## config.mk

```make
export PLATFORM = asap7
export DESIGN_NAME = showbullet_app
export DESIGN_NICKNAME = d
export VERILOG_FILES = /design/src/rtl/showbullet_app.sv
export SDC_FILE = /design/constraint.sdc
export NUM_CORES = 1
export LEC_CHECK = 0
export BUFFER_PORTS_ARGS = -buffer_cell BUFx2_ASAP7_75t_R
export CAP_MARGIN = 20
export CORE_MARGIN = 1.5
export CORE_UTILIZATION = 55
export CORNER = TC
export DETAILED_ROUTE_END_ITERATION = 6
export GPL_TIMING_DRIVEN = 0
export PLACE_DENSITY = 0.87
export SYNTH_ARGS = -nofsm -noshare
export SYNTH_HDL_FRONTEND = slang
export SYNTH_SLANG_ARGS = --single-unit
```

## constraint.sdc

```tcl
# times in ps, capacitances in fF
create_clock -name clk -period 510 [get_ports clk]
set_clock_uncertainty 10 [all_clocks]
set_input_delay 0 -clock clk [delete_from_list [all_inputs] [get_ports clk]]
set_output_delay 0 -clock clk [all_outputs]
set_load 0.5 [all_outputs]
```

## src/rtl/showbullet_app.sv

```systemverilog
// Single-bullet engine for the show-tank stage: launches one cell ahead of the tank,
// advances on step_tick, and reports a target hit or expiry at the playfield edge.
module showbullet_app #(
    parameter int X_MAX = 24,
    parameter int Y_MAX = 12
) (
    input  logic       clk,
    input  logic       rst_n,
    input  logic       enable,
    input  logic       step_tick,
    input  logic [4:0] tank_x,
    input  logic [4:0] tank_y,
    input  logic [1:0] tank_dir,
    input  logic       bul_sht,
    input  logic       tgt_valid,
    input  logic [4:0] tgt_x,
    input  logic [4:0] tgt_y,
    output logic [4:0] bul_x,
    output logic [4:0] bul_y,
    output logic [1:0] bul_dir,
    output logic       bul_state,
    output logic       bul_hit
);

    localparam logic [4:0] XM = 5'(X_MAX);
    localparam logic [4:0] YM = 5'(Y_MAX);

    localparam logic [1:0] DIR_UP    = 2'b00;
    localparam logic [1:0] DIR_DOWN  = 2'b01;
    localparam logic [1:0] DIR_LEFT  = 2'b10;
    localparam logic [1:0] DIR_RIGHT = 2'b11;

    typedef enum logic [1:0] {
        IDLE = 2'd0,
        LOAD = 2'd1,
        FLY  = 2'd2,
        HIT  = 2'd3
    } state_t;

    state_t     state;
    logic       sht_d;
    logic       fire;
    logic       facing_edge;
    logic       on_target;
    logic [4:0] next_x;
    logic [4:0] next_y;

    assign fire      = bul_sht & ~sht_d;
    assign on_target = tgt_valid && (bul_x == tgt_x) && (bul_y == tgt_y);

    // Edge check is evaluated before any step, so next_x/next_y never wrap.
    always_comb begin
        facing_edge = 1'b0;
        next_x      = bul_x;
        next_y      = bul_y;
        case (bul_dir)
            DIR_UP: begin
                facing_edge = (bul_y == 5'd0);
                next_y      = bul_y - 5'd1;
            end
            DIR_DOWN: begin
                facing_edge = (bul_y == YM);
                next_y      = bul_y + 5'd1;
            end
            DIR_LEFT: begin
                facing_edge = (bul_x == 5'd0);
                next_x      = bul_x - 5'd1;
            end
            DIR_RIGHT: begin
                facing_edge = (bul_x == XM);
                next_x      = bul_x + 5'd1;
            end
            default: begin
                facing_edge = 1'b0;
            end
        endcase
    end

    always_ff @(posedge clk or negedge rst_n) begin
        if (!rst_n) begin
            state     <= IDLE;
            sht_d     <= 1'b0;
            bul_x     <= 5'd0;
            bul_y     <= 5'd0;
            bul_dir   <= 2'd0;
            bul_state <= 1'b0;
            bul_hit   <= 1'b0;
        end else begin
            sht_d   <= bul_sht;
            bul_hit <= 1'b0;
            case (state)
                IDLE: begin
                    if (enable && fire) begin
                        bul_x     <= tank_x;
                        bul_y     <= tank_y;
                        bul_dir   <= tank_dir;
                        bul_state <= 1'b1;
                        state     <= LOAD;
                    end
                end
                LOAD: begin
                    if (facing_edge) begin
                        bul_state <= 1'b0;
                        state     <= IDLE;
                    end else begin
                        bul_x <= next_x;
                        bul_y <= next_y;
                        state <= FLY;
                    end
                end
                FLY: begin
                    if (!enable) begin
                        bul_state <= 1'b0;
                        state     <= IDLE;
                    end else if (on_target) begin
                        bul_hit <= 1'b1;
                        state   <= HIT;
                    end else if (step_tick && facing_edge) begin
                        bul_state <= 1'b0;
                        state     <= IDLE;
                    end else if (step_tick) begin
                        bul_x <= next_x;
                        bul_y <= next_y;
                    end
                end
                HIT: begin
                    bul_state <= 1'b0;
                    state     <= IDLE;
                end
                default: begin
                    bul_state <= 1'b0;
                    state     <= IDLE;
                end
            endcase
        end
    end

endmodule

```

; Word level (Yosys, flattened, before mapping)
; Cells that the tools add are included.
[word_totals]
ff_bits = 17
input_bits = 28
output_inout_bits = 14
word_cells = 78
[op_classes]
n_addsub = 4
eq_ne = 20
n_mux = 32
bitwise = 2
n_reduce_logical = 13
[op_table]
columns = cell, n
row1 = $mux 5, 12
row2 = $pmux 5 s3, 2
row3 = $pmux 5 s2, 2
row4 = $ne 2x2->1 const B, 7
row5 = $add 5x1->5 const B, 2
row6 = $eq 5x5->1, 2
row7 = $logic_not 5->1, 2
row8 = $mux 2, 5
row9 = $sub 5x1->5 const B, 2
row10 = $eq 2x2->1 const B, 4
row11 = $mux 1, 8
row12 = $pmux 1 s4, 2
row13 = $pmux 2 s4, 1
row14 = $reduce_and 7->1, 1
row15 = $ne 3x3->1 const B, 2
row16 = $eq 5x4->1 const B, 1
row17 = $eq 5x5->1 const B, 1
row18 = $eq 2x1->1 const B, 2
row19 = $logic_and 1x1->1, 4
row20 = $logic_not 2->1, 2
row21 = $ne 4x4->1 const B, 1
row22 = $reduce_and 2->1, 2
row23 = $reduce_and 4->1, 1
row24 = $reduce_bool 3->1, 1
row25 = 2 further kinds, 2

; Depth between registers and ports, before layout
; Gate-level depths: netlist of run 1.
[logic_depth]
depth_word = 7
depth_mapped = 11
depth_no_buf = 9

; Worst setup path before layout of run 1
; No wires, ideal clock.
[synth_timing]
path_type = register to register
startpoint = register bul_dir[1]
endpoint = register bul_x[4]
setup_time_ps = 8.8
arrival_ps = 323.4
required_time_ps = 491.2
setup_slack_ps = 167.8
path_stages_with_launch = 12
n_path_buf = 2
synth_period_minus_slack_ps = 342.2
cell_sequence = DFFASRHQNx1 -> BUFx2 -> OR2x2 -> BUFx2 -> INVx1 -> FAx1 -> INVx1 -> AND4x1 -> AO21x1 -> NOR2x1 -> OR5x1 -> AO22x1
[synth_via]
elab_chain_cells = 7
elab_cells_between_ends = 16
cone_classes = eq/ne (5) / mux (8) / reduce/logical (3)
[synth_lines]
columns = element, line
row1 = from (decl), 20  ; output logic [1:0] bul_dir,
row2 = from (signal assigned), 96  ; bul_dir <= tank_dir;
row3 = $eq 2x2->1, 56  ; case (bul_dir)
row4 = $pmux 5 s2, 56
row5 = $mux 5, 121  ; end else if (step_tick) begin
row6 = $mux 5, 118  ; end else if (step_tick && facing_edge) begin
row7 = $mux 5, 115  ; end else if (on_target) begin
row8 = $mux 5, 112  ; if (!enable) begin
row9 = $pmux 5 s3, 91  ; case (state)
row10 = to (signal assigned), 94  ; bul_x <= tank_x;
row11 = to (signal assigned), 106  ; bul_x <= next_x;
row12 = to (signal assigned), 122  ; bul_x <= next_x;
row13 = to (decl), 18  ; output logic [4:0] bul_x,
; Several ways; a longest one is shown, not always the timed one. The select of a mux whose other input is x is not followed.
; A chain may end at the register's enable or synchronous reset.

; Final worst setup path of run 1
; Same ends and word-level chain as after synthesis.

==> flow_summary.json, run 1 <==
{
  "path_class": "flop to flop",
  "clock_latency_ps": 47,
  "final_max_slew_viol_count": 0,
  "synth-seq-cells": 17,
  "fin_nets": 309,
  "via_per_inst": 6.59,
  "final_common_cell": "BUFx2",
  "h-tree-depth": 1,
  "coreArea_um2": 39.9,
  "setup_tns_ps": 0,
  "place_congestion": 0.519,
  "area_growth_pct": 34.5,
  "ys.flop_type": "DFFASRHQNx1",
  "clkSinkCount": 17,
  "ys.warnings.count": 1,
  "cts-root-buf": "BUFx2",
  "power_switching_uw": 188,
  "switching_share_pct": 44.3,
  "synthTopCellsByArea": "DFFASRHQNx1, XOR2x2, AO21x1",
  "dieArea_um2": 90.1,
  "wl_per_cell_um": 1.78,
  "wl_um": 576,
  "combPwrFrac_pct": 73.5,
  "numCtsBuffers": 3,
  "p_int_uw": 236,
  "drive_gt1_share_pct": 46.9,
  "p_per_area_nw_per_um2": 13600,
  "synth_top_area_share_pct": 27.8,
  "io_buffer_count": 41,
  "critPathLaunchType": "flop",
  "ys_types": 38,
  "cap_violations": 0,
  "worst_pin_slew_ps": 78.6,
  "drc": 0,
  "num_rows": 23,
  "n_antenna_cell": 0,
  "power_frac_seq_pct": 20.0,
  "final_cell_mix": "BUFx2, INVx1, DFFASRHQNx1, TIEHIx1, AO21x1",
  "p_leak_nw": 21.5,
  "cp-end-kind": "flop",
  "outcome": "finished, final reports clean",
  "min_period_ps": 364,
  "vias": 2130,
  "min_path_type": "input pin to flop",
  "dp_hpwl_um": 420,
  "rsz0062_at_grt": "no",
  "dr.pass1.iters": 3,
  "hold_viol": 0,
  "async_flop_share_pct": 100,
  "timing.fmax_mhz": 2750,
  "yosysTopAreaCell": "DFFASRHQNx1",
  "grt_pass1_wl_um": 908,
  "grt-ovfl-total": 0,
  "fin_crit_sh_pct": 71.3,
  "yosysSeqAreaShare_pct": 27.8,
  "cp_data_required_time_ps": 542,
  "cts_tree": "built",
  "setup_violations": 0,
  "ant_nets": 0,
  "fin_util_pct": 78.1,
  "crit_arrival_ps": 396,
  "ios": 42,
  "grt_max_degree": 18,
  "track_usage_pct": 7.95,
  "die_h_um": 9.49,
  "cts.path.max_buffers": 2,
  "clkTransAtPathRegs_ps": 34,
  "die_w_um": 9.49,
  "avgSynthCellArea_um2": 0.128,
  "syn-cell-area_um2": 23.2,
  "drtIter0Drc": 28,
  "ir_drop_uv": 3960,
  "p_clk_share_pct": 6.5,
  "netlist_instances": 181,
  "post_cts_resized": 0,
  "grt_pass1_vias": 1934,
  "slew-limit-headroom_pct": 75.4,
  "start_util_pct": 58.1,
  "worstPathMaxFanout": 6
}
==> final cells by class <==
type	instances	area, um^2
tap	46	1.34
buffer	12	1.05
clock buffer	4	0.423
timing repair buffer	76	5.54
multi-input combinational	131	14.7
tie	17	0.744
fill	217	8.73
inverter	20	0.904
sequential	17	6.44
==> cell families after synthesis <==
| kind of cell | Yosys count | synth area share [%] |
|---|---|---|
| flip-flops | 17 | 27.8 |
| XOR/XNOR | 11 | 7.61 |
| adder cells (fa/ha/maj) | 5 | 3.78 |
| buffers and inverters | 32 | 8.43 |
| AND/OR/NAND/NOR | 71 | 29.5 |
| AO/OA/AOI/OAI | 44 | 22.7 |
| other | 1 | 0.189 |
==> flip-flops by register name (all words and copies together), names as in the netlist <==
signal     count
bul_y          5
bul_state      1
state          2
sht_d          1
bul_x          5
bul_dir        2
bul_hit        1
==> power groups by stage <==
stage	Combinational, mW	Sequential [mW]	Clock, mW
4_1_cts	0.308	0.0845	0.0281
5_1_grt	0.324	0.0858	0.0298
2_1_floorplan	0.255	0.0821	0
3_5_place_dp	0.300	0.0857	0
6_report	0.311	0.0848	0.0276
3_3_place_gp	0.299	0.0857	0
==> worst max-delay path, cell delays in order, from the launching register on <==
cell and delay, ps:
DFFASRHQNx1 60, BUFx2 33, OR2x2 28, BUFx2 25
INVx1 18, FAx1 33, INVx1 17, AND4x1 32
AO21x1 21, NOR2x1 13, OR5x1 41, AO22x1 26
==> per-stage QoR <==
step | instances | cell area, um^2 | setup slack (ps) | hold WS (ps) | power [mW]
finish | 323 | 31.2 | 146 | 4.76 | 0.423
global route | 323 | 31.2 | 139 | 3.89 | 0.440
CTS | 322 | 31.1 | 149 | 2.02 | 0.421
detailed placement | 284 | 28.2 | 154 | -0.340 | 0.386
global placement | 284 | 28.2 | 156 | -0.708 | 0.384
floorplan | 197 | 23.9 | 168 | -31.2 | 0.338
==> per-layer routing <==
metal  vias to the layer above  GRT usage, %  wire length [um]
M4                          22          1.82                64
M1                         825             -                 -
M5                           0          3.26                27
M2                        1125          17.4               201
M6                           0             0                 0
M3                         158          16.1               283
M7                           -             0                 0
==> cell usage after synthesis (3+ instances only) <==
cell type and instances:
AO22x1 4, OR2x2 3, AND3x1 12, OAI21x1 3, NAND2x1 9, DFFASRHQNx1 17, OR3x1 10, XOR2x2 9
BUFx2 8, AND2x2 4, AO21x1 13, OR5x1 3, FAx1 3, OA21x2 3, AND4x1 9, OR4x1 4
NOR2x1 10, AND5x1 4, OA211x2 8, INVx1 18
==> what timing repair did <==
| action | in CTS | in global routing |
|---|---|---|
| hold buffers | 34 | 1 |
| setup buffers | 0 | 0 |
| hold endpoints to repair | 32 | 1 |
==> final timing paths <==
| check | start | end | slack (ps) | cells past startpoint |
|---|---|---|---|---|
| setup / recovery | bul_dir[1] | bul_x[4] | 146 | 11 |
| hold / removal | tank_y[1] | bul_y[1] | 5 | 6 |
| setup reg to reg | bul_dir[1] | bul_x[4] | 146 | 11 |
| hold reg to reg | bul_state | bul_state | 63 | 2 |
| max in group asynchronous | rst_n | bul_y[0] | 456 | 5 |
| min in group asynchronous | rst_n | bul_state | 7 | 5 |
(Power assumes the default switching activity.)
==> inputs of run 2 (changes only) <==
Settings changed: ABC_AREA set to 1, CORE_UTILIZATION 55 to 52, PLACE_DENSITY 0.87 to 0.84.
Clock period 510 ps to 331 ps, I/O delays scaled along.
==> run 2 against run 1 <==
Net effect:
- count of clock-buffer cells in the layout stayed put
- highest routed layer unchanged
- register-to-register slack worse by 130 ps
- sequential power is 38% higher
- first-iteration DRC count is 54% higher
- critical path depth is 2 lower
- sequential cell count stayed put
- critical path type unchanged
- largest cell class unchanged
- wire length is 3.5% higher
==> flow_summary.json, run 2 <==
{
  "outcome": "finished, final reports clean",
  "critPathSlowestCell": "DFFASRHQNx1",
  "cp-end-kind": "flop",
  "instances_no_fill": 381,
  "start_util_pct": 54.4,
  "crit_arrival_ps": 337,
  "ys.flop_type": "DFFASRHQNx1",
  "reg_top3": "bul_x (5), bul_y (5)",
  "fin_area_um2": 38.1,
  "seq_area_um2": 6.44,
  "h-tree-depth": 1,
  "p_per_area_nw_per_um2": 22300,
  "power.total_uw": 848,
  "n_antenna_cell": 0,
  "multi_input_area_um2": 19.8,
  "netlist_instances": 231,
  "synth_top_area_share_pct": 21.6,
  "ios": 42,
  "ys.warnings.count": 1,
  "wl_um": 596,
  "clkSinkCount": 17,
  "cts.path.max_buffers": 2,
  "place_congestion": 0.518,
  "clock_latency_ps": 46,
  "cp_slowest_stage_delay_ps": 85,
  "setup_violations": 0,
  "dp_hpwl_um": 481,
  "slew-limit-headroom_pct": 65.5,
  "cp_data_required_time_ps": 350,
  "ys_types": 33,
  "rsz0062_at_grt": "no",
  "io_buffer_count": 41,
  "grt_max_degree": 18,
  "synth_common_cells": "OAI21x1, INVx1, NOR2x1",
  "hold_viol": 0,
  "cts_tree": "built",
  "yosysTopAreaCell": "DFFASRHQNx1",
  "drc": 0,
  "avgSynthCellArea_um2": 0.129,
  "worstPathMaxFanout": 10,
  "final_common_cell": "BUFx2",
  "final_max_slew_viol_count": 0,
  "crit_chain": "XOR2x2 > NAND2x2 > INVx2 > NAND2x2 > NOR2x2 > AOI21x1 > OAI21x1 > OAI21x1 > NAND2x2",
  "area_growth_pct": 27.9,
  "dieArea_um2": 112,
  "path_class": "flop to flop",
  "p_leak_nw": 27.7,
  "die_w_um": 10.6,
  "cts-root-buf": "BUFx2",
  "min_path_type": "input pin to flop",
  "wl_per_cell_um": 1.56,
  "ant_nets": 0,
  "coreArea_um2": 54.7,
  "num_rows": 27,
  "worst_pin_slew_ps": 110,
  "track_usage_pct": 6.78,
  "cap_violations": 0,
  "crit_family": "compound AO/OA/AOI/OAI gates",
  "synth-seq-cells": 17,
  "drtIter0Drc": 43,
  "timing.fmax_mhz": 3140,
  "ir_drop_uv": 5030,
  "vias": 2233,
  "grt_pass1_wl_um": 994,
  "dr.pass1.iters": 2,
  "drive_gt1_share_pct": 47.4,
  "async_flop_share_pct": 100,
  "grt-ovfl-total": 0,
  "grt_pass1_vias": 2204,
  "critPathLaunchType": "flop",
  "clkTransAtPathRegs_ps": 29,
  "min_period_ps": 318,
  "final_cell_mix": "BUFx2, OAI21x1, INVx1, NOR2x1, NAND2x1",
  "dp_cells": 342,
  "fin_crit_sh_pct": 96.2,
  "yosysSeqAreaShare_pct": 21.6,
  "die_h_um": 10.6,
  "cp_common_cell": "NAND2x2",
  "fin_nets": 359,
  "numCtsBuffers": 3,
  "worst_slack_ps": 12.6,
  "syn-cell-area_um2": 29.8,
  "path_buf_inv": 1,
  "n_fill_cell": 292,
  "placed_cell_area_um2": 35.0,
  "yosysMostFrequentCell": "OAI21x1",
  "synthTopCellsByArea": "DFFASRHQNx1, OAI21x1, NAND2x2",
  "post-place-ws_ps": -22.1,
  "via_per_inst": 5.86
}
-- run 2: changes by cell type after synthesis, moves of 7 or more --
cell / delta
NAND3x1: +10
AND4x1: -7
OR3x1: -7
NOR2x2: +7
AND2x2: +8
AND3x1: -7
BUFx2: -7
NOR2x1: +10
NAND2x2: +17
OA211x2: -8
OAI21x1: +23
NAND2x1: +10
-- run 2: timing repair --
| action | CTS | global route |
|---|---|---|
| setup buffers | 3 | 6 |
| hold buffers | 26 | 0 |
| gates resized for setup | 0 | 0 |
| endpoints found under the setup margin | 5 | 10 |
| pin swaps | 2 | 1 |
| hold endpoints to repair | 31 | 0 |
-- run 2: worst register-to-register path, stage delays in order (launching register included) --
cell and delay, ps:
DFFASRHQNx1 85, XOR2x2 51, NAND2x2 14, INVx2 11
NAND2x2 10, NOR2x2 11, AOI21x1 11, OAI21x1 54
OAI21x1 28, NAND2x2 17
-- run 2: layout make-up --
| class | instances | area share (%) |
|---|---|---|
| tap | 54 | 4.14 |
| timing repair buffer | 76 | 15.1 |
| inverter | 34 | 5.25 |
| multi-input combinational | 170 | 52.0 |
| tie | 17 | 1.95 |
| sequential | 17 | 16.9 |
| clock buffer | 4 | 0.766 |
| buffer | 9 | 3.94 |
-- run 2: cell families (layout without fill, tap and decap cells) --
kind of cell | Yosys count | count (layout) | synth area share, %
AND/OR/NAND/NOR | 103 | 103 | 39.2
AO/OA/AOI/OAI | 53 | 53 | 19.2
buffers and inverters | 43 | 123 | 11.8
flip-flops | 17 | 17 | 21.6
XOR/XNOR | 11 | 11 | 5.97
adder cells (fa/ha/maj) | 3 | 3 | 2.06
other | 1 | 17 | 0.147
-- run 2: final timing paths --
| kind | start | endpoint | slack (ps) | cells after the start |
|---|---|---|---|---|
| hold reg to reg | bul_state | bul_state | 54 | 3 |
| setup / recovery | bul_x[0] | bul_x[3] | 13 | 9 |
| min in group asynchronous | rst_n | state[1] | 8 | 5 |
| hold / removal | tank_x[1] | bul_x[1] | 5 | 5 |
| max in group asynchronous | rst_n | bul_y[4] | 277 | 5 |
| setup reg to reg | bul_x[0] | bul_x[3] | 13 | 9 |
-- run 2: per-layer routing --
metal	up-vias	global-route usage [%]	wire length, um
M1	899	-	-
M7	-	0	0
M2	1196	14.6	223
M3	115	14.3	295
M5	0	2.33	24
M4	23	1.38	52
M6	0	0	0
-- run 2: metrics by stage --
stage	hold slack [ps]	utilization (%)	setup TNS (ps)
global placement	-1.92	64.0	-32.3
CTS	4.17	68.6	0
floorplan	-31.2	-	-3.89
finish	4.50	69.6	0
global route	4.87	69.6	0
detailed placement	-1.74	64.0	-46.1
-- run 2: power by group --
group          switching, mW  internal, mW  total [mW]
Clock                 0.0193        0.0123      0.0316
Sequential            0.0228        0.0938       0.117
Combinational          0.387         0.313       0.700
Total                  0.429         0.419       0.848
==> inputs of run 3 (changes only) <==
Settings changed: BUFFER_PORTS_ARGS -buffer_cell BUFx2_ASAP7_75t_R to -buffer_cell BUFx4_ASAP7_75t_R.
==> run 3 against run 2 <==
Net effect:
- final cell count fell by 1.0%
- via count increased by 1.7%
- sequential share of layout area shrank 0.39 points
- core utilization rose by 1.7 points
- fmax about the same
- final area increased by 2.4%
- sequential power is essentially flat
- largest cell class unchanged
- largest power group unchanged
- highest routed layer unchanged
==> flow_summary.json, run 3 (same netlist as run 2, synthesis figures left out) <==
{
  "ant_nets": 0,
  "numCtsBuffers": 3,
  "final_common_cell": "BUFx4",
  "final_cell_mix": "BUFx4, BUFx2, OAI21x1, INVx1, NOR2x1",
  "h-tree-depth": 1,
  "cp-end-kind": "flop",
  "die_h_um": 10.6,
  "placed_cell_area_um2": 36.2,
  "drive_gt1_share_pct": 46.7,
  "worst_pin_slew_ps": 114,
  "clkTransAtPathRegs_ps": 31,
  "wl_um": 613,
  "seq_area_um2": 6.44,
  "via_per_inst": 6.02,
  "post_cts_resized": 0,
  "r2r-start": "bul_dir[0]",
  "drtIter0Drc": 40,
  "dr.pass1.iters": 2,
  "n_fill_cell": 301,
  "instances_no_fill": 377,
  "timing.fmax_mhz": 3140,
  "drc": 0,
  "fin_util_pct": 71.2,
  "cts-root-buf": "BUFx2",
  "min_path_type": "input pin to asynchronous set/reset pin",
  "grt-ovfl-total": 0,
  "grt_pass1_wl_um": 1020,
  "p_leak_nw": 29.6,
  "grt_max_degree": 18,
  "multi_input_area_um2": 19.8,
  "r2r_setup_slack_ps": 12,
  "setup_tns_ps": 0,
  "min_period_ps": 319,
  "n_antenna_cell": 0,
  "clkSinkCount": 17,
  "fin_nets": 355,
  "dieArea_um2": 112,
  "setup_violations": 0,
  "wl_per_cell_um": 1.63,
  "worstPathMaxFanout": 7,
  "final_max_slew_viol_count": 0,
  "track_usage_pct": 7.10,
  "hold_viol": 0,
  "place_congestion": 0.513,
  "dp_cells": 342,
  "rsz0062_at_grt": "no",
  "p_per_area_nw_per_um2": 22100,
  "vias": 2271,
  "dp_hpwl_um": 494,
  "io_buffer_count": 41,
  "clock_latency_ps": 45,
  "ir_drop_uv": 4960,
  "r2r_end": "bul_x[3]",
  "reg2regPathDepth": 9,
  "cts_tree": "built",
  "grt_pass1_vias": 2211,
  "critPathLaunchType": "flop",
  "ios": 42,
  "area_growth_pct": 30.9,
  "slew-limit-headroom_pct": 64.5,
  "crit_arrival_ps": 339,
  "fin_crit_sh_pct": 96.3,
  "num_rows": 27,
  "die_w_um": 10.6,
  "coreArea_um2": 54.7,
  "cts.path.max_buffers": 2,
  "cap_violations": 0,
  "path_class": "flop to flop",
  "start_util_pct": 54.4,
  "outcome": "finished, final reports clean",
  "fin_area_um2": 39.0,
  "cp_data_required_time_ps": 351,
  "reg_top3": "bul_x (5), bul_y (5)"
}
## run 3: cell count changes in the layout (fill, tap and decap cells not counted), sizes merged
cell,previous run,this run
BUF,89,85
## run 3: how the worst max path moves through the flow
stage,from,end,slack (ps)
after floorplan,bul_dir[1],bul_x[3],-4
after global placement,bul_dir[1],bul_x[3],-19
after detailed placement,bul_dir[1],bul_x[3],-23
after CTS,bul_x[1],bul_x[3],3
after global routing,bul_dir[0],bul_y[3],2
final,bul_dir[0],bul_x[3],12
## run 3: worst max-delay path, cell delays in order (launching register included)
cell	delay, ps
DFFASRHQNx1	63
BUFx6f	26
NOR2x2	19
FAx1	38
FAx1	32
XOR2x2	34
XOR2x2	32
AO21x1	20
NAND3x1	15
NAND2x2	12
## run 3: where the power goes
| group | internal [mW] | switching (mW) | leakage (nW) |
|---|---|---|---|
| combinational | 0.328 | 0.389 | 26.5 |
| sequential | 0.0938 | 0.0203 | 2.82 |
| clock | 0.0123 | 0.0192 | 0.273 |
| total | 0.434 | 0.428 | 29.6 |
## run 3: cell type report
class	count	area share [%]
buffer	9	3.85
clock buffer	4	0.748
inverter	34	5.13
multi-input combinational	170	50.8
sequential	17	16.5
tap	54	4.04
tie	17	1.91
timing repair buffer	72	17.0
## run 3: what timing repair did
action,CTS,global route
setup buffers,6,3
hold buffers,22,0
hold endpoints to repair,30,0
setup endpoints to repair,5,10
pin swaps,1,1
## run 3: per-stage QoR
stage	power, mW	setup slack [ps]	hold slack [ps]
after detailed placement	0.802	-22.6	-1.15
after floorplan	0.704	-3.89	-31.2
after global placement	0.794	-18.8	-1.15
final	0.863	12.3	2.93
after global routing	0.898	1.73	1.78
after CTS	0.852	3.00	1.68
## run 3: routing by layer
layer | wire length [um] | global-route usage, % | vias up
M7 | 0 | 0 | -
M6 | 0 | 0 | 0
M5 | 23 | 2.06 | 0
M4 | 53 | 1.78 | 22
M3 | 310 | 15.2 | 117
M2 | 225 | 15.1 | 1241
M1 | - | - | 891
